`src/rtl/seq_pkg.sv`:
```
// Shared definitions for the up/down sequence counter slice.
// MODE parameter encodings for boundary behaviour.
package seq_pkg;

    localparam int MODE_WRAP = 0;
    localparam int MODE_SAT  = 1;

endpackage : seq_pkg

```
`src/rtl/updown_seq_fsm_if.sv`:
```
// Control/status bundle for updown_seq_fsm; master drives controls, slave is the counter.
interface updown_seq_fsm_if #(
    parameter int WIDTH = 2,
    parameter int CNT_W = 8
);

    logic             en;
    logic             A;
    logic             load;
    logic [WIDTH-1:0] load_val;
    logic [WIDTH-1:0] state_o;
    logic             Y;
    logic             wrap;
    logic [CNT_W-1:0] hit_cnt;

    modport master (
        output en, A, load, load_val,
        input  state_o, Y, wrap, hit_cnt
    );

    modport slave (
        input  en, A, load, load_val,
        output state_o, Y, wrap, hit_cnt
    );

endinterface : updown_seq_fsm_if

```
`src/rtl/updown_seq_fsm_sat_counter.sv`:
```
// Saturating event counter: counts inc pulses, sticks at all-ones.
module sat_counter #(
    parameter int CNT_W = 8
) (
    input  logic             clk,
    input  logic             rst,
    input  logic             inc,
    output logic [CNT_W-1:0] cnt
);

    always_ff @(posedge clk or posedge rst) begin
        if (rst) begin
            cnt <= '0;
        end else if (inc && (cnt != '1)) begin
            cnt <= cnt + CNT_W'(1);
        end
    end

endmodule : sat_counter

```
`src/rtl/updown_seq_fsm.sv`:
```
// Up/down modulo sequence counter with load, wrap/saturate boundary mode,
// Moore terminal flag, Mealy boundary flag and a saturating terminal-entry count.
module updown_seq_fsm
    import seq_pkg::*;
#(
    parameter int WIDTH   = 2,
    parameter int MODULUS = 4,
    parameter int MODE    = 0,
    parameter int CNT_W   = 8
) (
    input logic             clk,
    input logic             rst,
    updown_seq_fsm_if.slave bus
);

    if ((MODULUS < 2) || (MODULUS > (1 << WIDTH))) begin : g_bad_modulus
        $error("updown_seq_fsm: MODULUS must lie in 2..2**WIDTH");
    end
    if ((MODE != MODE_WRAP) && (MODE != MODE_SAT)) begin : g_bad_mode
        $error("updown_seq_fsm: MODE must be MODE_WRAP or MODE_SAT");
    end

    localparam logic [WIDTH:0]   MOD_EXT = (WIDTH + 1)'(MODULUS);
    localparam logic [WIDTH:0]   ONE_EXT = (WIDTH + 1)'(1);
    localparam logic [WIDTH-1:0] LAST    = WIDTH'(MODULUS - 1);

    logic [WIDTH-1:0] state_q;
    logic [WIDTH-1:0] state_d;
    logic [WIDTH:0]   up_ext;
    logic [WIDTH:0]   dn_ext;
    logic             at_top;
    logic             at_bot;
    logic             hit_inc;

    // One extra bit: up_ext reaching MODULUS marks the top, dn_ext's MSB marks underflow,
    // which keeps MODULUS == 2**WIDTH exact.
    assign up_ext = {1'b0, state_q} + ONE_EXT;
    assign dn_ext = {1'b0, state_q} - ONE_EXT;
    assign at_top = (up_ext == MOD_EXT);
    assign at_bot = dn_ext[WIDTH];

    always_comb begin
        state_d = state_q;
        if (bus.load) begin
            state_d = ({1'b0, bus.load_val} < MOD_EXT) ? bus.load_val : '0;
        end else if (bus.en) begin
            if (!bus.A) begin
                if (at_top) begin
                    state_d = (MODE == MODE_SAT) ? state_q : '0;
                end else begin
                    state_d = up_ext[WIDTH-1:0];
                end
            end else begin
                if (at_bot) begin
                    state_d = (MODE == MODE_SAT) ? state_q : LAST;
                end else begin
                    state_d = dn_ext[WIDTH-1:0];
                end
            end
        end
    end

    always_ff @(posedge clk or posedge rst) begin
        if (rst) begin
            state_q <= '0;
        end else begin
            state_q <= state_d;
        end
    end

    assign hit_inc = (state_d == LAST) && !at_top;

    sat_counter #(
        .CNT_W (CNT_W)
    ) u_hit_cnt (
        .clk (clk),
        .rst (rst),
        .inc (hit_inc),
        .cnt (bus.hit_cnt)
    );

    assign bus.state_o = state_q;
    assign bus.Y       = at_top;
    assign bus.wrap    = !bus.load && bus.en && (bus.A ? at_bot : at_top);

endmodule : updown_seq_fsm
```
`src/flat_wrapper.sv`:
```
// flat-port wrapper written by rule: the top's interface ports become plain ports
module updown_seq_fsm_flat import seq_pkg::*;
#(
    parameter int WIDTH   = 2,
    parameter int MODULUS = 4,
    parameter int MODE    = 0,
    parameter int CNT_W   = 8
)
  (clk, rst, bus_en, bus_A, bus_load, bus_load_val, bus_state_o, bus_Y, bus_wrap, bus_hit_cnt);
  updown_seq_fsm_if #(.WIDTH(WIDTH), .CNT_W(CNT_W)) bus_i ();
  input logic clk;
  input logic rst;
  input wire logic [$bits(bus_i.en)-1:0] bus_en;
  input wire logic [$bits(bus_i.A)-1:0] bus_A;
  input wire logic [$bits(bus_i.load)-1:0] bus_load;
  input wire logic [$bits(bus_i.load_val)-1:0] bus_load_val;
  output wire logic [$bits(bus_i.state_o)-1:0] bus_state_o;
  output wire logic [$bits(bus_i.Y)-1:0] bus_Y;
  output wire logic [$bits(bus_i.wrap)-1:0] bus_wrap;
  output wire logic [$bits(bus_i.hit_cnt)-1:0] bus_hit_cnt;
  assign bus_i.en = bus_en;
  assign bus_i.A = bus_A;
  assign bus_i.load = bus_load;
  assign bus_i.load_val = bus_load_val;
  assign bus_state_o = bus_i.state_o;
  assign bus_Y = bus_i.Y;
  assign bus_wrap = bus_i.wrap;
  assign bus_hit_cnt = bus_i.hit_cnt;
  updown_seq_fsm #(.WIDTH(WIDTH), .MODULUS(MODULUS), .MODE(MODE), .CNT_W(CNT_W)) u_core (.clk(clk), .rst(rst), .bus(bus_i));
endmodule
```
`config.mk`:
```
export PLATFORM = ihp-sg13g2
export DESIGN_NAME = updown_seq_fsm_flat
export DESIGN_NICKNAME = d
export VERILOG_FILES = /design/src/rtl/seq_pkg.sv /design/src/rtl/updown_seq_fsm_if.sv /design/src/rtl/updown_seq_fsm_sat_counter.sv /design/src/rtl/updown_seq_fsm.sv /design/src/flat_wrapper.sv
export SDC_FILE = /design/constraint.sdc
export NUM_CORES = 1
export LEC_CHECK = 0
export CAP_MARGIN = 20
export CELL_PAD_IN_SITES_DETAIL_PLACEMENT = 1
export CELL_PAD_IN_SITES_GLOBAL_PLACEMENT = 2
export CORE_AREA = 17 17 80 83
export DETAILED_ROUTE_END_ITERATION = 6
export DIE_AREA = 0 0 97 100
export DONT_BUFFER_PORTS = 1
export PLACE_DENSITY = 0.66
export SYNTH_ARGS = -nofsm -noshare
export SYNTH_HDL_FRONTEND = slang
export SYNTH_SLANG_ARGS = --single-unit
```
`constraint.sdc`:
```
create_clock -name clk -period 1.6 [get_ports clk]
set_clock_uncertainty 0.1 [all_clocks]
set_input_delay 0.32 -clock clk [delete_from_list [all_inputs] [get_ports clk]]
set_output_delay 0.32 -clock clk [all_outputs]
set_load 0.02 [all_outputs]
```
# After elaboration in Yosys (flattened, before gate mapping)
# Cells that the tools add are included.
# W data, S select, Z words.
[word_totals]
ff_bits = 10
latch_bits = 0
ram_bits = 0
romBits = 0
inputBits = 7
memories = 0
[classes]
add_sub_neg = 3
multipliers = 0
n_div = 0
magnitude_cmp = 0
eq_ne = 3
shift = 0
muxes = 6
n_bitwise = 0
n_reduce_logical = 6
[op_table]
columns = ["operator", "n"]
rows = [
  ["$mux W2", 5],
  ["$add A8 B1 Y8 const B", 1],
  ["$ne A8 B8 Y1 const B", 1],
  ["$logic_and A1 B1 Y1", 4],
  ["$add A2 B1 Y3 const B", 1],
  ["$eq A3 B3 Y1 const B", 1],
  ["$sub A2 B1 Y3 const B", 1],
  ["$eq A2 B2 Y1 const B", 1],
  ["$logic_not A1 Y1", 2],
  ["$mux W1", 1],
]

# Depth between registers and ports, before layout
# Gate-level depths: netlist of the first run.
[depth]
depth_word = 9
mapped_depth = 6

# Modules after synthesis
# Synthesis of the first run repeated with hierarchy kept, for this count alone.
[hier_totals]
hier_cells = 59
area_unflattened_um2 = 961.6
[modules_own_cells]
columns = ["mod", "n_inst", "cells_each", "area_per_inst_um2"]
rows = [
  ["sat_counter", 1, 37, 684.0],
  ["updown_seq_fsm", 1, 22, 277.6],
]

# Least setup slack after synthesis of the first run
# No wires, ideal clock.
[synth_path]
kind = "input -> register"
start = "in bus_A"
end = "reg u_core.u_hit_cnt.cnt[4]"
arrival_time_ps = 1061
t_required_ps = 1378
setup_slack_ps = 316
stages = 6
cell_sequence = "xnor2_1 or3_1 and3_1 buf_4 nor4_1 mux2_1"
[synth_via]
elab_chain_cells = 6
[synth_lines]
columns = ["item", "line_no", "text"]
rows = [
  ["from (decl)", "flat_wrapper.sv:14", "input wire logic [$bits(bus_i.A)-1:0] bus_A;"],
  ["$mux W2", "updown_seq_fsm.sv:47", "if (!bus.A) begin"],
  ["$mux W2", "updown_seq_fsm.sv:46", "end else if (bus.en) begin"],
  ["$mux W2", "updown_seq_fsm.sv:44", "if (bus.load) begin"],
  ["$eq A2 B2 Y1", "updown_seq_fsm.sv:71", "assign hit_inc = (state_d == LAST) && !at_top;"],
  ["$logic_and A1 B1 Y1", "updown_seq_fsm.sv:71", ""],
  ["$logic_and A1 B1 Y1", "updown_seq_fsm_sat_counter.sv:14", "end else if (inc && (cnt != '1)) begin"],
  ["to (signal assigned)", "updown_seq_fsm_sat_counter.sv:15", "cnt <= cnt + CNT_W'(1);"],
  ["to (decl)", "updown_seq_fsm_sat_counter.sv:8", "output logic [CNT_W-1:0] cnt"],
]
# Every way passes these cells.
# A chain may end at the register's enable or synchronous reset.

# Final worst setup path of the first run
[layout_path]
start = "reg u_core.state_q[0] (netlist: u_core.bus.state_o[0])"
end = "reg u_core.u_hit_cnt.cnt[6]"
[layout_via]
elab_chain_cells = 9
elab_cells_between_ends = 12
classes_between = "add/sub: 2; eq/ne: 2; mux: 5; reduce/logical: 3"
[layout_lines]
columns = ["item", "line_no", "text"]
rows = [
  ["from (decl)", "updown_seq_fsm.sv:27", "logic [WIDTH-1:0] state_q;"],
  ["from (signal assigned)", "updown_seq_fsm.sv:67", "state_q <= state_d;"],
  ["$add A2 B1 Y3", "updown_seq_fsm.sv:37", "assign up_ext = {1'b0, state_q} + ONE_EXT;"],
  ["$eq A3 B3 Y1", "updown_seq_fsm.sv:39", "assign at_top = (up_ext == MOD_EXT);"],
  ["$mux W2", "updown_seq_fsm.sv:48", "if (at_top) begin"],
  ["$mux W2", "updown_seq_fsm.sv:47", ""],
  ["$mux W2", "updown_seq_fsm.sv:46", ""],
  ["$mux W2", "updown_seq_fsm.sv:44", ""],
  ["$eq A2 B2 Y1", "updown_seq_fsm.sv:71", ""],
  ["$logic_and A1 B1 Y1 *", "updown_seq_fsm.sv:71", ""],
  ["$logic_and A1 B1 Y1 *", "updown_seq_fsm_sat_counter.sv:14", ""],
]
# Mark *: on every way between the ends. The rest lies on a longest branch, timed or not.

==> flow_metrics.py, run 1 <==
metrics = {
    "sta": {
        "drv_slew": 0,
        "finalSetupTns_ns": 0,
        "period_needed_ns": 1.29,
        "fin_crit_sh_pct": 80.8,
        "hold_violations": 0,
        "fin_ws_ns": 0.307,
        "max_freq_mhz": 773,
        "drv_fanout": 0,
        "tightestPinTransition_ns": 0.337,
        "slew_headroom_pct": 86.6,
        "rsz0062_at_grt": "no",
        "setup_viol": 0,
    },
    "setup_path": {
        "r2r_end": "u_core.u_hit_cnt.cnt[6]",
        "slowest_delay_ns": 0.23,
        "critPathBufInv": 0,
        "cp_cell_sequence": "xnor2_1, or3_1, and3_1, nor4_1, mux2_1",
        "crit_slowest_cell": "nor4_1",
        "worstSetupPathType": "reg -> reg",
        "path_max_fanout": 8,
        "required_ns": 1.54,
        "worstRegToRegCells": 5,
        "r2r_setup_slack_ns": 0.31,
        "cp.arrival_ns": 1.24,
        "cp-end-kind": "flop",
        "reg2reg_from": "u_core.bus.state_o[0]",
        "start_kind": "flop",
        "critical_path.top_delay_family": "simple AND/OR/NAND/NOR gates",
    },
    "drt": {
        "drtPass1Iterations": 4,
        "dr_total_vias": 444,
        "drc_errors": 0,
        "vias_per_cell": 6.34,
        "drt_wl_total_um": 1980,
        "routedWlPerCell_um": 28.2,
        "drt_iter0_markers": 9,
        "ant_nets": 0,
    },
    "place": {
        "port_buffers": 0,
        "routabilityCongestion": 0.472,
        "hpwl_um": 1620,
        "dp_slack_ns": 0.213,
        "dpl-instance-area_um2": 1050,
        "dpl.cell_count": 67,
    },
    "logic_synthesis": {
        "yosysMostFrequentCell": "dfrbpq_1",
        "synth_top_area_share_pct": 47.0,
        "synthTopCellsByCount": "10 x dfrbpq_1, 8 x inv_1, 5 x mux2_1, 5 x nand2_1, 5 x nor3_1",
        "synth_area_um2": 1040,
        "yosysWarningCount": 1,
        "synth_top_area_cell": "dfrbpq_1",
        "synth.distinct_cells": 22,
        "synth_nets": 72,
        "synth_area_per_cell_um2": 16.1,
        "ys_top_cells_by_area": "dfrbpq_1 47%, mux2_1 8.7%, nor3_1 4.3%",
        "synth_seq_area_share_pct": 47.0,
        "synth_flop_cell": "dfrbpq_1",
        "syn_inst": 65,
        "synth-seq-cells": 10,
    },
    "power": {
        "ir_drop_mv": 4.48,
        "p_per_area_nw_per_um2": 676,
        "leakage_uw": 0.163,
    },
    "clock_network": {
        "ctsResizeCount": 0,
        "cts_root_buf": "buf_2",
        "cts_hold_buf": 0,
        "worstSkewPairLatency_ns": 0.16,
        "htreeDepth": 1,
        "clk_pin_slew_ns": 0.06,
        "cts_tree": "built",
        "clockBufferDepth": 2,
        "cts_buffers": 3,
        "cts_setup_buffers": 0,
        "cts.sinks": 10,
    },
    "grt": {
        "grt_pass1_vias": 516,
        "grt_pass1_wl_um": 3340,
        "grt_start_max_net_pins": 9,
        "grtUsageTotal_pct": 3.18,
        "antenna_found_initial": 0,
        "grt-ovfl-total": 0,
    },
    "die": {
        "taps": 0,
        "core_area_um2": 3770,
        "rows": 16,
        "die_h_um": 100,
        "die_area_um2": 9700,
        "io_pins": 19,
        "die_w_um": 97,
        "initial_utilization_pct": 27.6,
    },
    "worst_hold_path": {
        "holdCritStartpoint": "bus_load",
        "hold_end": "u_core.bus.state_o[0]",
        "hold_path.class": "in -> reg",
        "min_path_cells": 1,
    },
    "cells_and_area": {
        "drive_gt1_share_pct": 4.29,
        "seq_area_um2": 490,
        "nFillCells": 287,
        "antenna_cells": 0,
        "final_nets": 79,
        "layout.cells.non_filler": 70,
        "multi_input_area_um2": 495,
        "area_delta_synth_final_pct": 3.30,
        "finalInstanceArea_um2": 1080,
    },
    "run": {
        "maxCapViolations": 0,
    },
    "outcome": {
        "outcome": "completed",
    },
}
==> cell type report <==
type / count / area share (%)
clock buffers: 3 / 2.53
inverters: 8 / 4.04
flip-flops and latches: 10 / 45.5
multi-input cells: 46 / 46.0
repair buffers: 3 / 2.02
==> report_power, final <==
group | internal [uW] | total, uW | switching, uW
clock network | 37.3 | 88.6 | 51.1
logic | 56.8 | 117 | 59.7
registers | 429 | 523 | 94.6
==> cell usage in the layout, fill, tap and decap left out <==
cell	instances
nand2b_1	2
nor2b_1	2
inv_1	8
a21oi_1	1
nor3_1	5
nor4_1	2
dfrbpq_1	10
o21ai_1	3
or2_1	1
a22oi_1	3
buf_1	3
and2_1	2
a21o_1	1
nand3b_1	1
nor2_1	4
xor2_1	3
mux2_1	5
buf_2	3
and3_1	1
xnor2_1	1
nand2_1	5
nand3_1	2
or3_1	2
==> sequential cells by signal, summed over array words and instances, names as in the netlist <==
name                  flops
u_core.bus.state_o        2
u_core.u_hit_cnt.cnt      8
==> worst register-to-register path: cells and delay by family, from the launching register on <==
kind	cells	stage delay (ns)
mux	1	0.21
flops	1	0.22
xor+xnor	1	0.12
simple gates	3	0.53
==> worst max-delay path by stage <==
stage / from / cells past startpoint / slack (ns) / endpoint
global route: u_core.bus.state_o[0] / 5 / 0.21 / u_core.u_hit_cnt.cnt[6]
finish: u_core.bus.state_o[0] / 5 / 0.31 / u_core.u_hit_cnt.cnt[6]
global placement: bus_A / 5 / 0.23 / u_core.u_hit_cnt.cnt[6]
floorplan: bus_A / 6 / 0.32 / u_core.u_hit_cnt.cnt[4]
CTS: u_core.bus.state_o[0] / 5 / 0.29 / u_core.u_hit_cnt.cnt[6]
detailed placement: bus_load / 5 / 0.21 / u_core.u_hit_cnt.cnt[6]
==> cells by family after synthesis <==
group | synth area share [%]
and+or+nand+nor | 25.4
DFF | 47.0
buffers and inverters | 5.57
AOI/OAI and AO/OA | 7.82
xor gates and xnor gates | 5.57
muxes | 8.70
==> routing by layer <==
layer   vias to the layer above  GRT usage [%]  wire length [um]
Metal5                        -              0                 0
Metal4                        0              0                 8
Metal2                      203           8.52              1070
Metal3                        2           4.75               898
Metal1                      239              -                 -
==> stage by stage <==
stage	power [uW]	hold WS (ns)	util [%]
detailed placement	651	0.266	27.8
floorplan	612	0.234	-
CTS	740	0.134	28.6
finish	728	0.136	28.6
global route	775	0.124	28.6
global placement	648	0.259	27.8
(Power assumes the default switching activity.)
==> run 2: changes to the inputs <==
==> constraint.sdc (replaced) <==
create_clock -name clk -period 1.2 [get_ports clk]
set_clock_uncertainty 0.1 [all_clocks]
set_input_delay 0.24 -clock clk [delete_from_list [all_inputs] [get_ports clk]]
set_output_delay 0.24 -clock clk [all_outputs]
set_load 0.02 [all_outputs]
==> run 2 against run 1 <==
Compared with the run above: combinational power rose to 2.7 times the previous value; critical path depth unchanged; final cell count up 29%; die area unchanged; utilization up 5.1 points; non-clock buffer count up 19; power up 44%; register-to-register slack worse by 0.27 ns; clock power up 42%; maximum frequency up 11%; global-route usage about the same.
==> flow_metrics.py, run 2 (synthesis gave the netlist of run 1 again) <==
metrics = {
    "outcome": {
        "outcome": "completed",
    },
    "drt": {
        "drtPass1Iterations": 4,
        "routed-wl-metal3_um": 926,
        "drt_wl_total_um": 2070,
        "wl_metal4_um": 8,
        "vias_per_cell": 5.66,
        "drt_iter0_markers": 17,
        "dr_total_vias": 509,
        "routedWlPerCell_um": 23.0,
        "drc_errors": 0,
        "wl_metal2_um": 1130,
        "ant_nets": 0,
    },
    "power": {
        "power_switching_uw": 298,
        "switching_share_pct": 28.5,
        "total_power_uw": 1050,
        "leakage_uw": 0.149,
        "combinationalPowerShare_pct": 30.6,
        "p_seq_share_pct": 57.4,
        "power_frac_clock_pct": 12.1,
        "ir_drop_mv": 4.44,
        "p_int_uw": 748,
        "p_per_area_nw_per_um2": 823,
    },
    "clock_network": {
        "cts_tree": "built",
        "cts_buffers": 3,
        "htreeDepth": 1,
        "clockBufferDepth": 2,
        "clk_pin_slew_ns": 0.06,
        "cts.sinks": 10,
        "worstSkewPairLatency_ns": 0.16,
        "cts_hold_buf": 0,
        "cts_root_buf": "buf_2",
    },
    "setup_path": {
        "crit_slowest_cell": "dfrbpq_2",
        "path_max_fanout": 7,
        "worstSetupPathType": "reg -> reg",
        "reg2reg_from": "u_core.bus.state_o[0]",
        "crit_start": "u_core.bus.state_o[0]",
        "critical_path.top_delay_family": "simple AND/OR/NAND/NOR gates",
        "start_kind": "flop",
        "cp_cell_sequence": "xnor2_1, or3_1, and3_2, nor4_2, mux2_1",
        "cp-end-kind": "flop",
        "critPathBufInv": 0,
        "required_ns": 1.15,
        "cp.arrival_ns": 1.11,
        "slowest_delay_ns": 0.21,
    },
    "sta": {
        "hold_violations": 0,
        "setup_viol": 0,
        "whs_ns": 0.0603,
        "fin_crit_sh_pct": 97.1,
        "rsz0062_at_grt": "yes",
        "finalSetupTns_ns": 0,
        "tightestPinTransition_ns": 0.195,
        "drv_fanout": 0,
        "drv_slew": 0,
        "slew_headroom_pct": 92.2,
        "max_freq_mhz": 858,
        "period_needed_ns": 1.17,
    },
    "worst_hold_path": {
        "hold_path.class": "in -> reg",
        "holdCritStartpoint": "bus_load",
    },
    "die": {
        "core_area_um2": 3770,
        "die_h_um": 100,
        "io_pins": 19,
        "die_w_um": 97,
        "taps": 0,
        "die_area_um2": 9700,
        "rows": 16,
        "initial_utilization_pct": 27.6,
    },
    "grt": {
        "grtUsageTotal_pct": 3.13,
        "grt_pass1_wl_um": 3290,
        "grt_pass1_vias": 536,
        "grt-ovfl-total": 0,
        "grt_start_max_net_pins": 8,
        "antenna_found_initial": 0,
    },
    "place": {
        "routabilityCongestion": 0.465,
        "dpl-instance-area_um2": 1160,
        "port_buffers": 0,
        "hpwl_um": 1730,
    },
    "cells_and_area": {
        "drive_gt1_share_pct": 12.2,
        "final_nets": 98,
        "layout_common_cells": "23 x buf_1, 9 x dfrbpq_1, 8 x inv_1",
        "finalInstanceArea_um2": 1270,
        "final_common_cell": "buf_1",
        "antenna_cells": 0,
        "area_delta_synth_final_pct": 21.9,
        "regMostFlops": "u_core.u_hit_cnt.cnt",
        "largest_reg_flops": 8,
        "final_util_pct": 33.7,
    },
    "run": {
        "maxCapViolations": 0,
    },
}
[run 2: cell types whose count changed in the layout (fill, tap and decap cells not counted), moves of 2 or more]
| cell | before | now |
|---|---|---|
| buf_1 | 3 | 23 |
| nor3_1 | 5 | 2 |
| nor3_2 | 0 | 3 |
| nor4_1 | 2 | 0 |
| nor4_2 | 0 | 2 |
[run 2: metrics by stage]
stage / cells / setup WS (ns)
after CTS: 88 / 0.000621
final: 90 / 0.0345
after global placement: 82 / -0.0669
after global routing: 90 / -0.0191
after floorplan: 65 / -0.000934
after detailed placement: 82 / -0.0776
[run 2: path summary, 6_finish.rpt]
check / end / slack (ns) / cells past startpoint
min: u_core.bus.state_o[0] / 0.06 / 1
min reg2reg: u_core.u_hit_cnt.cnt[1] / 0.33 / 2
max: u_core.u_hit_cnt.cnt[6] / 0.03 / 5
min in group asynchronous: u_core.bus.state_o[0] / 0.17 / 1
max in group asynchronous: u_core.bus.state_o[1] / 0.56 / 2
max reg2reg: u_core.u_hit_cnt.cnt[6] / 0.03 / 5
[run 2: what timing repair did]
action,in CTS,in global routing
gates resized for setup,5,2
setup buffers,2,2
endpoints found under the setup margin,5,6
pin swaps,0,3
[run 2: cell type report]
class	instances	area [um2]
clock buffers	4	34.5
flip-flops and latches	10	492
repair buffers	22	160
fillers	299	2500
multi-input cells	46	543
inverters	8	43.5
[run 2: power by group through the flow]
stage	clock network [uW]	logic (uW)	registers, uW
after floorplan	0	132	686
after global placement	0	305	607
after detailed placement	0	308	609
after CTS	130	322	601
after global routing	136	361	607
final	126	320	600
[run 2: routing by layer]
| metal | global-route usage (%) | up-vias | part of all wire (%) |
|---|---|---|---|
| Metal1 | - | 277 | - |
| Metal3 | 4.75 | 2 | 45 |
| Metal5 | 0 | - | 0 |
| Metal4 | 0 | 0 | 0.39 |
| Metal2 | 8.31 | 230 | 55 |
==> run 3: changes to the inputs <==
--- a/config.mk
+++ b/config.mk
@@ -12,7 +12,8 @@
 export DETAILED_ROUTE_END_ITERATION = 6
 export DIE_AREA = 0 0 97 100
 export DONT_BUFFER_PORTS = 1
-export PLACE_DENSITY = 0.66
+export PLACE_DENSITY = 0.63
 export SYNTH_ARGS = -nofsm -noshare
 export SYNTH_HDL_FRONTEND = slang
+export SYNTH_HIERARCHICAL = 1
 export SYNTH_SLANG_ARGS = --single-unit
==> run 3 against run 2 <==
Compared with the run above: first-iteration DRC count rose by 59%; register-to-register slack worse by 0.16 ns; maximum frequency fell by 12%; synthesized cell count decreased by 9.2%; combinational power increased by 3%; the flow now finishes with violations (negative setup slack); synthesized area is 7.8% lower; critical endpoint is now u_core/u_hit_cnt/cnt[6]; highest routed layer is now Metal3; final area shrank 7.6%; clock power is essentially flat; utilization decreased by 2.5 points.
==> flow_metrics.py, run 3 <==
metrics = {
    "clock_network": {
        "cts_buffers": 3,
        "cts_root_buf": "buf_2",
        "clockBufferDepth": 2,
        "cts_hold_buf": 0,
        "cts_tree": "built",
        "worstSkewPairLatency_ns": 0.16,
        "htreeDepth": 1,
        "clk_pin_slew_ns": 0.05,
        "cts.sinks": 10,
    },
    "setup_path": {
        "slowest_delay_ns": 0.21,
        "path_max_fanout": 4,
        "cp-end-kind": "flop",
        "required_ns": 1.14,
        "start_kind": "flop",
        "critical_path.top_delay_family": "simple AND/OR/NAND/NOR gates",
        "cp_cell_sequence": "xor2_1, and3_1, nor3_2, nor2_2, and3_2, and4_1, mux2_1",
        "crit_slowest_cell": "dfrbpq_2",
        "critPathBufInv": 0,
        "worstSetupPathType": "reg -> reg",
        "cp.arrival_ns": 1.27,
    },
    "drt": {
        "drc_errors": 0,
        "drt_iter0_markers": 27,
        "routedWlPerCell_um": 23.2,
        "drtPass1Iterations": 3,
        "wl_metal2_um": 1050,
        "wl_metal4_um": 0,
        "top_layer": "Metal3",
        "drt_wl_total_um": 1900,
        "dr_total_vias": 456,
        "routed-wl-metal3_um": 846,
        "ant_nets": 0,
        "vias_per_cell": 5.56,
    },
    "place": {
        "dpl.cell_count": 75,
        "port_buffers": 0,
        "dpl-instance-area_um2": 1080,
        "hpwl_um": 1510,
        "routabilityCongestion": 0.480,
    },
    "logic_synthesis": {
        "synth_top_area_cell": "dfrbpq_1",
        "ys_top_cells_by_area": "dfrbpq_1 51%, mux2_1 5.7%, nand2_1 5.3%",
        "synth_area_um2": 962,
        "yosysWarningCount": 5,
        "synth_nets": 66,
        "synth-seq-cells": 10,
        "synth_area_per_cell_um2": 16.3,
        "synth_seq_area_share_pct": 50.9,
        "synthTopCellsByCount": "10 x dfrbpq_1, 7 x inv_1, 7 x nand2_1",
        "synth.distinct_cells": 21,
        "synth_top_area_share_pct": 50.9,
        "synth_flop_cell": "dfrbpq_1",
        "yosysMostFrequentCell": "dfrbpq_1",
        "syn_inst": 59,
    },
    "cells_and_area": {
        "nFillCells": 288,
        "final_util_pct": 31.2,
        "final_nets": 90,
        "final_common_cell": "buf_1",
        "seq_area_um2": 492,
        "area_delta_synth_final_pct": 22.3,
        "finalInstanceArea_um2": 1180,
        "layout.cells.non_filler": 82,
        "regMostFlops": "u_core/u_hit_cnt/cnt",
        "drive_gt1_share_pct": 18.3,
        "antenna_cells": 0,
        "layout_common_cells": "15 x buf_1, 9 x dfrbpq_1, 7 x buf_2, 7 x inv_1, 7 x nand2_1",
        "multi_input_area_um2": 450,
        "largest_reg_flops": 8,
    },
    "power": {
        "leakage_uw": 0.158,
        "total_power_uw": 1120,
        "p_per_area_nw_per_um2": 949,
        "ir_drop_mv": 4.71,
    },
    "run": {
        "maxCapViolations": 0,
    },
    "die": {
        "die_h_um": 100,
        "io_pins": 19,
        "taps": 0,
        "die_w_um": 97,
        "rows": 16,
        "core_area_um2": 3770,
        "die_area_um2": 9700,
        "initial_utilization_pct": 25.5,
    },
    "sta": {
        "drv_slew": 0,
        "drv_fanout": 0,
        "period_needed_ns": 1.33,
        "finalSetupTns_ns": -0.519,
        "setup_viol": 7,
        "tightestPinTransition_ns": 0.224,
        "max_freq_mhz": 753,
        "rsz0062_at_grt": "yes",
        "hold_violations": 0,
        "fin_ws_ns": -0.128,
        "fin_crit_sh_pct": 111,
        "slew_headroom_pct": 91.1,
    },
    "grt": {
        "grt_pass1_wl_um": 3070,
        "grt_pass1_vias": 497,
        "antenna_found_initial": 0,
        "grt-ovfl-total": 0,
        "grt_start_max_net_pins": 9,
        "grtUsageTotal_pct": 3.08,
    },
    "outcome": {
        "failed_checks": "negative setup slack",
        "outcome": "complete, but fails checks",
    },
    "worst_hold_path": {
        "hold_path.class": "in -> async",
    },
}
## run 3: per-stage QoR
| stage | hold WS, ns | setup slack [ns] |
|---|---|---|
| after global routing | 0.124 | -0.228 |
| after global placement | 0.249 | -0.0962 |
| final | 0.137 | -0.128 |
| after floorplan | 0.238 | -0.122 |
| after detailed placement | 0.258 | -0.127 |
| after CTS | 0.131 | -0.116 |
## run 3: cell type report
cell class                      instances  share of cell area (%)
Clock buffer                            4                    2.93
Multi-Input combinational cell         42                    38.3
Sequential cell                        10                    41.8
Timing Repair Buffer                   19                    13.7
Inverter                                7                    3.24
## run 3: metal layers
layer   up-vias  global-route usage [%]
Metal3        0                    5.28
Metal1      253                       -
Metal2      203                    7.30
Metal4        0                       0
Metal5        -                       0
## run 3: path summary, 6_finish.rpt
path | from | end | slack, ns | depth (start not counted)
min reg2reg | u_core/u_hit_cnt/cnt[6] | u_core/u_hit_cnt/cnt[7] | 0.27 | 1
max reg2reg | u_core/bus.state_o[0] | u_core/u_hit_cnt/cnt[6] | -0.13 | 7
min | rst | u_core/bus.state_o[0] | 0.14 | 1
max | u_core/bus.state_o[0] | u_core/u_hit_cnt/cnt[6] | -0.13 | 7
min in group clk | bus_load | u_core/bus.state_o[1] | 0.14 | 2
max in group asynchronous | rst | u_core/u_hit_cnt/cnt[5] | 0.67 | 1
## run 3: cell families after synthesis
logic type                synth area share, %
muxes                                    5.66
and+or+nand+nor                          24.9
AOI/OAI and AO/OA                        10.0
buffers and inverters                    3.96
xor gates and xnor gates                 4.53
DFF                                      50.9
## run 3: power breakdown
| group | switching [uW] | internal (uW) | total (uW) |
|---|---|---|---|
| clock | 67.1 | 58.9 | 126 |
| combinational | 203 | 127 | 329 |
| sequential | 60.6 | 600 | 660 |
| total | 330 | 785 | 1120 |
## run 3: worst reg2reg max path, stage by stage (launching register included)
cell	delay, ns
dfrbpq_2	0.21
xor2_1	0.14
and3_1	0.15
nor3_2	0.05
nor2_2	0.07
and3_2	0.16
and4_1	0.18
mux2_1	0.16
## run 3: timing repair
item                                    in CTS  in global routing
endpoints found under the setup margin       7                  9
setup buffers                                3                  2
pin swaps                                    3                  5
gates resized for setup                      6                  4
